`config.mk`:
```
export PLATFORM = asap7
export DESIGN_NAME = writeback_unit
export DESIGN_NICKNAME = d
export VERILOG_FILES = /design/src/rtl/writeback_unit.sv
export SDC_FILE = /design/constraint.sdc
export NUM_CORES = 1
export LEC_CHECK = 0
export BUFFER_PORTS_ARGS = -buffer_cell BUFx2_ASAP7_75t_R
export CAP_MARGIN = 20
export CELL_PAD_IN_SITES_DETAIL_PLACEMENT = 0
export CELL_PAD_IN_SITES_GLOBAL_PLACEMENT = 1
export CORE_MARGIN = 1.5
export CORE_UTILIZATION = 49
export CORNER = TC
export CTS_CLUSTER_SIZE = 30
export DETAILED_ROUTE_END_ITERATION = 8
export GPL_ROUTABILITY_DRIVEN = 1
export HOLD_SLACK_MARGIN = 3.0
export MAX_ROUTING_LAYER = M5
export PLACE_DENSITY_LB_ADDON = 0.1
export SYNTH_ARGS = -nofsm -noshare
export SYNTH_HDL_FRONTEND = slang
export SYNTH_SLANG_ARGS = --single-unit
```
`constraint.sdc`:
```
# times in ps, capacitances in fF
create_clock -name clk -period 605 [get_ports clk]
set_input_delay 60.5 -clock clk [delete_from_list [all_inputs] [get_ports clk]]
set_output_delay 60.5 -clock clk [all_outputs]
set_load 5 [all_outputs]
```
`src/rtl/writeback_unit.sv`:
```
// ---------------------------------------------------------------------------
// writeback_unit
//   Buffers execute-stage results in a small FIFO and drains them one per
//   cycle into the register-file write port. It holds off while the register
//   file reports busy. Entries whose destination index is above 5 are dropped,
//   and bad_dest pulses for one cycle when that happens. pend_e/pend_v show
//   which registers still have a write queued or on the write port.
//
// Parameters
//   DEPTH      number of FIFO entries (power of two, 2..16)
//
// Configuration
//   WB_FORWARD_EN  when defined, the fwd_* lookup returns the newest queued
//                  value for a register; otherwise fwd_hit/fwd_e/fwd_v are 0.
//
// Ports
//   clk, rst                     clock, synchronous active-high reset
//   wb_valid/wb_ready            result handshake from execute
//   wb_type, wb_dest             destination type (0 scalar, 1 vector), index
//   wb_scalar, wb_vector         result data (21 / 192 bits)
//   rf_busy                      register file cannot accept a write
//   Reg_write, A3, desType       register-file write strobe, index, type
//   wd3e, wd3v                   scalar / vector write data
//   pend_e, pend_v               registers with outstanding writes
//   bad_dest                     pulse: an entry with an illegal index was dropped
//   fwd_type, fwd_addr           forwarding lookup key
//   fwd_hit, fwd_e, fwd_v        forwarding result
// ---------------------------------------------------------------------------
module writeback_unit #(
  parameter int DEPTH = 4
) (
  input  logic         clk,
  input  logic         rst,
  input  logic         wb_valid,
  output logic         wb_ready,
  input  logic         wb_type,
  input  logic [2:0]   wb_dest,
  input  logic [20:0]  wb_scalar,
  input  logic [191:0] wb_vector,
  input  logic         rf_busy,
  output logic         Reg_write,
  output logic [2:0]   A3,
  output logic         desType,
  output logic [20:0]  wd3e,
  output logic [191:0] wd3v,
  output logic [5:0]   pend_e,
  output logic [5:0]   pend_v,
  output logic         bad_dest,
  input  logic         fwd_type,
  input  logic [2:0]   fwd_addr,
  output logic         fwd_hit,
  output logic [20:0]  fwd_e,
  output logic [191:0] fwd_v
);

  localparam int PTR_W = $clog2(DEPTH);
  localparam int CNT_W = $clog2(DEPTH + 1);

  typedef enum logic [1:0] {IDLE, WRITE, STALL} state_t;

  state_t             state_q;
  logic [PTR_W-1:0]   wr_ptr_q, rd_ptr_q;
  logic [CNT_W-1:0]   count_q, count_d;
  logic               bad_dest_q;
  logic [2:0]         a3_q;
  logic               des_type_q;
  logic [20:0]        wd3e_q;
  logic [191:0]       wd3v_q;

  // Scalar entries are stored zero-extended in the shared data word.
  logic               type_mem [DEPTH];
  logic [2:0]         dest_mem [DEPTH];
  logic [191:0]       data_mem [DEPTH];

  logic accept, push, pop;

  // Readiness uses the registered count only, so a full FIFO refuses a push
  // even in a cycle where it also pops.
  assign wb_ready = (count_q < CNT_W'(DEPTH));
  assign accept   = wb_valid && wb_ready;
  assign push     = accept && (wb_dest <= 3'd5);
  assign pop      = (count_q != '0) && !rf_busy;

  always_comb begin
    count_d = count_q;
    if (push && !pop)      count_d = count_q + CNT_W'(1);
    else if (pop && !push) count_d = count_q - CNT_W'(1);
  end

  // NOTE: FIFO storage has no reset; occupancy is tracked by count/pointers,
  // so stale slots are never observed and the array can map to plain RAM.
  always_ff @(posedge clk) begin
    if (push) begin
      type_mem[wr_ptr_q] <= wb_type;
      dest_mem[wr_ptr_q] <= wb_dest;
      data_mem[wr_ptr_q] <= wb_type ? wb_vector : {171'd0, wb_scalar};
    end
  end

  // NOTE: sequential state uses non-blocking assignments so every register
  // samples pre-edge values regardless of statement order.
  always_ff @(posedge clk) begin
    if (rst) begin
      state_q    <= IDLE;
      wr_ptr_q   <= '0;
      rd_ptr_q   <= '0;
      count_q    <= '0;
      bad_dest_q <= 1'b0;
      a3_q       <= '0;
      des_type_q <= 1'b0;
      wd3e_q     <= '0;
      wd3v_q     <= '0;
    end else begin
      bad_dest_q <= accept && (wb_dest > 3'd5);
      count_q    <= count_d;
      if (push) wr_ptr_q <= wr_ptr_q + PTR_W'(1);
      if (pop) begin
        state_q    <= WRITE;
        rd_ptr_q   <= rd_ptr_q + PTR_W'(1);
        a3_q       <= dest_mem[rd_ptr_q];
        des_type_q <= type_mem[rd_ptr_q];
        wd3e_q     <= type_mem[rd_ptr_q] ? 21'd0 : data_mem[rd_ptr_q][20:0];
        wd3v_q     <= type_mem[rd_ptr_q] ? data_mem[rd_ptr_q] : 192'd0;
      end else begin
        state_q    <= (count_q != '0) ? STALL : IDLE;
        a3_q       <= '0;
        des_type_q <= 1'b0;
        wd3e_q     <= '0;
        wd3v_q     <= '0;
      end
    end
  end

  assign Reg_write = (state_q == WRITE);
  assign A3        = a3_q;
  assign desType   = des_type_q;
  assign wd3e      = wd3e_q;
  assign wd3v      = wd3v_q;
  assign bad_dest  = bad_dest_q;

  // Pending bitmaps: every occupied FIFO slot plus the entry on the write port.
  always_comb begin
    logic [PTR_W-1:0] idx;
    pend_e = '0;
    pend_v = '0;
    idx    = '0;
    for (int r = 0; r < 6; r++) begin
      if (Reg_write && a3_q == 3'(r)) begin
        if (des_type_q) pend_v[r] = 1'b1;
        else            pend_e[r] = 1'b1;
      end
    end
    for (int k = 0; k < DEPTH; k++) begin
      if (CNT_W'(k) < count_q) begin
        idx = rd_ptr_q + PTR_W'(k);
        for (int r = 0; r < 6; r++) begin
          if (dest_mem[idx] == 3'(r)) begin
            if (type_mem[idx]) pend_v[r] = 1'b1;
            else               pend_e[r] = 1'b1;
          end
        end
      end
    end
  end

`ifdef WB_FORWARD_EN
  // Oldest candidate (write port) is checked first, then the FIFO from head
  // to tail, so the last match written is the newest value.
  always_comb begin
    logic [PTR_W-1:0] idx;
    fwd_hit = 1'b0;
    fwd_e   = '0;
    fwd_v   = '0;
    idx     = '0;
    if (Reg_write && des_type_q == fwd_type && a3_q == fwd_addr) begin
      fwd_hit = 1'b1;
      fwd_e   = wd3e_q;
      fwd_v   = wd3v_q;
    end
    for (int k = 0; k < DEPTH; k++) begin
      if (CNT_W'(k) < count_q) begin
        idx = rd_ptr_q + PTR_W'(k);
        if (type_mem[idx] == fwd_type && dest_mem[idx] == fwd_addr) begin
          fwd_hit = 1'b1;
          fwd_e   = type_mem[idx] ? 21'd0 : data_mem[idx][20:0];
          fwd_v   = type_mem[idx] ? data_mem[idx] : 192'd0;
        end
      end
    end
  end
`else
  logic unused_fwd;
  assign unused_fwd = ^{fwd_type, fwd_addr};
  assign fwd_hit    = 1'b0;
  assign fwd_e      = '0;
  assign fwd_v      = '0;
`endif

endmodule

```
==> impl_results.md <==
- H-tree depth: 2
- Cell count of the worst reg-to-reg path: 6
- Full die area: roughly 0.0016 mm²
- TritonCTS Buffers: 54
- Synth area leaders: DFFHQNx1 45%, AO21x1 9.7%, AND2x2 7.7%, OA211x2 6.8%, NAND2x1 6.0%
- DR pass1 iterations: 4
- IO Port Bufs: about 450
- Post-DR wirelength/cell: ~2.4 µm
- Setup_tns: 0 ps
- Remaining DRCs: 0
- Area growth syn-to-layout: 9.364%
- Unrepaired setup endpoints after global routing: false
- Mapped cell area: around 650 µm²
- Hold Crit Start: wb_vector[75]
- Root Buffer: BUFx8
- Pwr/cell area: around 8500 mW/mm²
- Asr flop ratio synth: 0%
- IO Count: ~670
- Share of the synthesized area in the top cell type: a little under half
- Number of routed nets with antenna violations: 0
- Fillers: 7149
- Count leader, synth: DFFHQNx1
- Vias in the first global route: 39110
- Inserted Diodes: 0
- Mean area per synthesized cell: between 0.1 and 0.15 µm²
- Initial Utilization: between 40% and 50%
- Clk slew on worst S/H paths: between 20 and 25 ps
- Largest net degree at the start of global routing: ~190
- GRT overflow: 0
- Dpl hpwl: 8.698 mm
- Die span in x: about 40 µm
- Util after Layout: 54.18%
- Crit path kind: register to output port
- Area of placed instances: roughly 670 µm²
- Max Fclk: 1746 MHz
- Die Y: 39.51 µm
- Final Hold Vio Count: 0
- Worst-path fanout max: 100
- Core Area: between 0.001 and 0.0015 mm²
- Fin nets: 5962
- Synth warn: 1
- CP arrival: 512 ps
- Clk Latency, worst-skew pair: roughly 110 ps
- Ratio of cells with drive above 1 in the final layout: about two fifths
- Worst hold path depth: 4
- WHS Endpoint: data_mem[0][75]
- Layout Skew: between 10 and 15 ps
- Pwr Total: a little over 6 mW
- Post-synth top flop: DFFHQNx1
- Synth Register Bits: 1013
- Final WL: approximately 14 mm
- Total track usage: roughly 14%
- Most area-hungry cell type in the Yosys netlist: DFFHQNx1
- Mean number of vias per cell: just over 7
- Reg-to-reg critical path endpoint: wd3v[124]
- Leakage: 679.1 nW
- Type of origin of the critical path: register
- Row count: about 130
- Status: complete, no violations
- Via count: between 40000 and 50000
- CTS tree: done
- WP data required: between 500 and 600 ps
- Iter 0 DRT Violations: approximately 1000
- Netlist cell types: 39
- Critical path endpoint category: output port
- Peak VDD IR: about 4000 µV
- Tmin final: 572.7 ps
- Slew Viols, Final: 0
- Synthesized instance count: approximately 5200
- Clock Sinks: about 1000
- Register area share after synthesis: a little under half
- Max clock buf depth: 3
- First-pass GRT wire length: about 22 mm
- Worst Hold Class: primary input to register
- Final Cell Area: between 700 and 800 µm²
- Number of max-cap violations: 0
- Top cells by count, synth: 1013 x DFFHQNx1, 727 x AO21x1, 599 x INVx1, 574 x AND2x2, 489 x BUFx2
- Register-to-register setup slack: about 120 ps
- Max_slew headroom: approximately 15%
- Tcrit/Tclk final: roughly 95%
- Gpl congestion: 0.5978
- Final setup viols: 0
- Worst-margin pin slew: around 270 ps
[layout make-up]
cell class	count	area, µm²	share of cell area [%]
flip-flops and latches	1013	295.4	41.35
multi-input cells	3016	286.1	40.04
repair buffers	836	64.60	9.042
inverters	602	26.42	3.698
clock buffers	90	21.96	3.073
well taps	336	9.798	1.371
tie cells	214	9.360	1.310
clock inverters	7	0.8456	0.1184
[worst max-delay path by stage]
| stage | end | from | slack, ps |
|---|---|---|---|
| 2_1_floorplan | pend_e[4] | count_q[2] | 252 |
| 3_3_place_gp | pend_e[5] | register | 131 |
| 3_5_place_dp | pend_e[5] | register | 124 |
| 4_1_cts | pend_v[4] | register | 20 |
| 5_1_grt | pend_v[4] | register | 5 |
| 6_report | pend_v[4] | register | 32 |
[routing by layer]
metal	vias up	wire length, µm	GRT usage (%)
M7	-	0	-
M6	0	0	-
M5	0	517	2.328
M4	409	1008	2.128
M3	1934	6582	21.10
M2	23410	6290	26.60
M1	17400	-	-
[flip-flops by register name, summed over array words and instances, names as in the netlist, named ones only]
name and flops:
wd3e 21, rd_ptr_q 2, dest_mem 12, count_q 3, wr_ptr_q 2, wd3v 192, A3 3, data_mem 768
desType 1, type_mem 4, bad_dest 1, state_q 2
[critical path, stage by stage (launching register included)]
cell and delay [ps]:
DFFHQNx3 76, BUFx6f 54, OA211x2 84, OR2x2 63
AND3x1 32, OR4x1 43, BUFx2 31
[kinds of logic after synthesis]
kind of cell	count (synthesis)	synth area share [%]
simple gates	1535	20.70
buf+inv	1181	11.00
other cells	1	0.006695
compound gates	1476	22.95
xor+xnor	5	0.1227
flops	1013	45.21
[cells in the final DEF (no fill, tap or decap), types with 8 or more instances in the layout]
cell      instances
AND4x1           19
AND2x2          574
TIELOx1         214
OA211x2         379
AND5x1            9
BUFx2           790
OAI21x1          27
BUFx10           15
AOI21x1           8
NAND2x1         451
OA21x2          273
BUFx3            27
OR4x1            13
INVx1           599
AO21x2           21
AO21x1          727
BUFx4f           10
DFFHQNx1       1011
AO211x2          14
BUFx16f          49
AND3x1           63
OR2x2            46
NOR2x1          349
BUFx6f           24
[timing repair]
action,4_1_cts,5_1_grt
hold buffers,316,11
endpoints found under the setup margin,1,0
endpoints found under the hold margin,647,14
resized for setup,1,0
setup buffers,0,0
[power by group]
part / internal [mW] / switching [mW]
Clock: 0.755 / 0.685
Sequential: 2.70 / 0.252
Combinational: 0.841 / 0.818
Total: 4.30 / 1.75
[through the flow]
stage	instances	hold WS (ps)	worst slack, ps
floorplan	5424	55.21	252.0
global placement	5688	64.81	130.8
detailed placement	5688	64.72	123.8
CTS	6101	3.010	19.62
global route	6114	3.290	5.427
finish	6114	12.07	32.25
No activity file was read; power rests on OpenSTA's default activity.
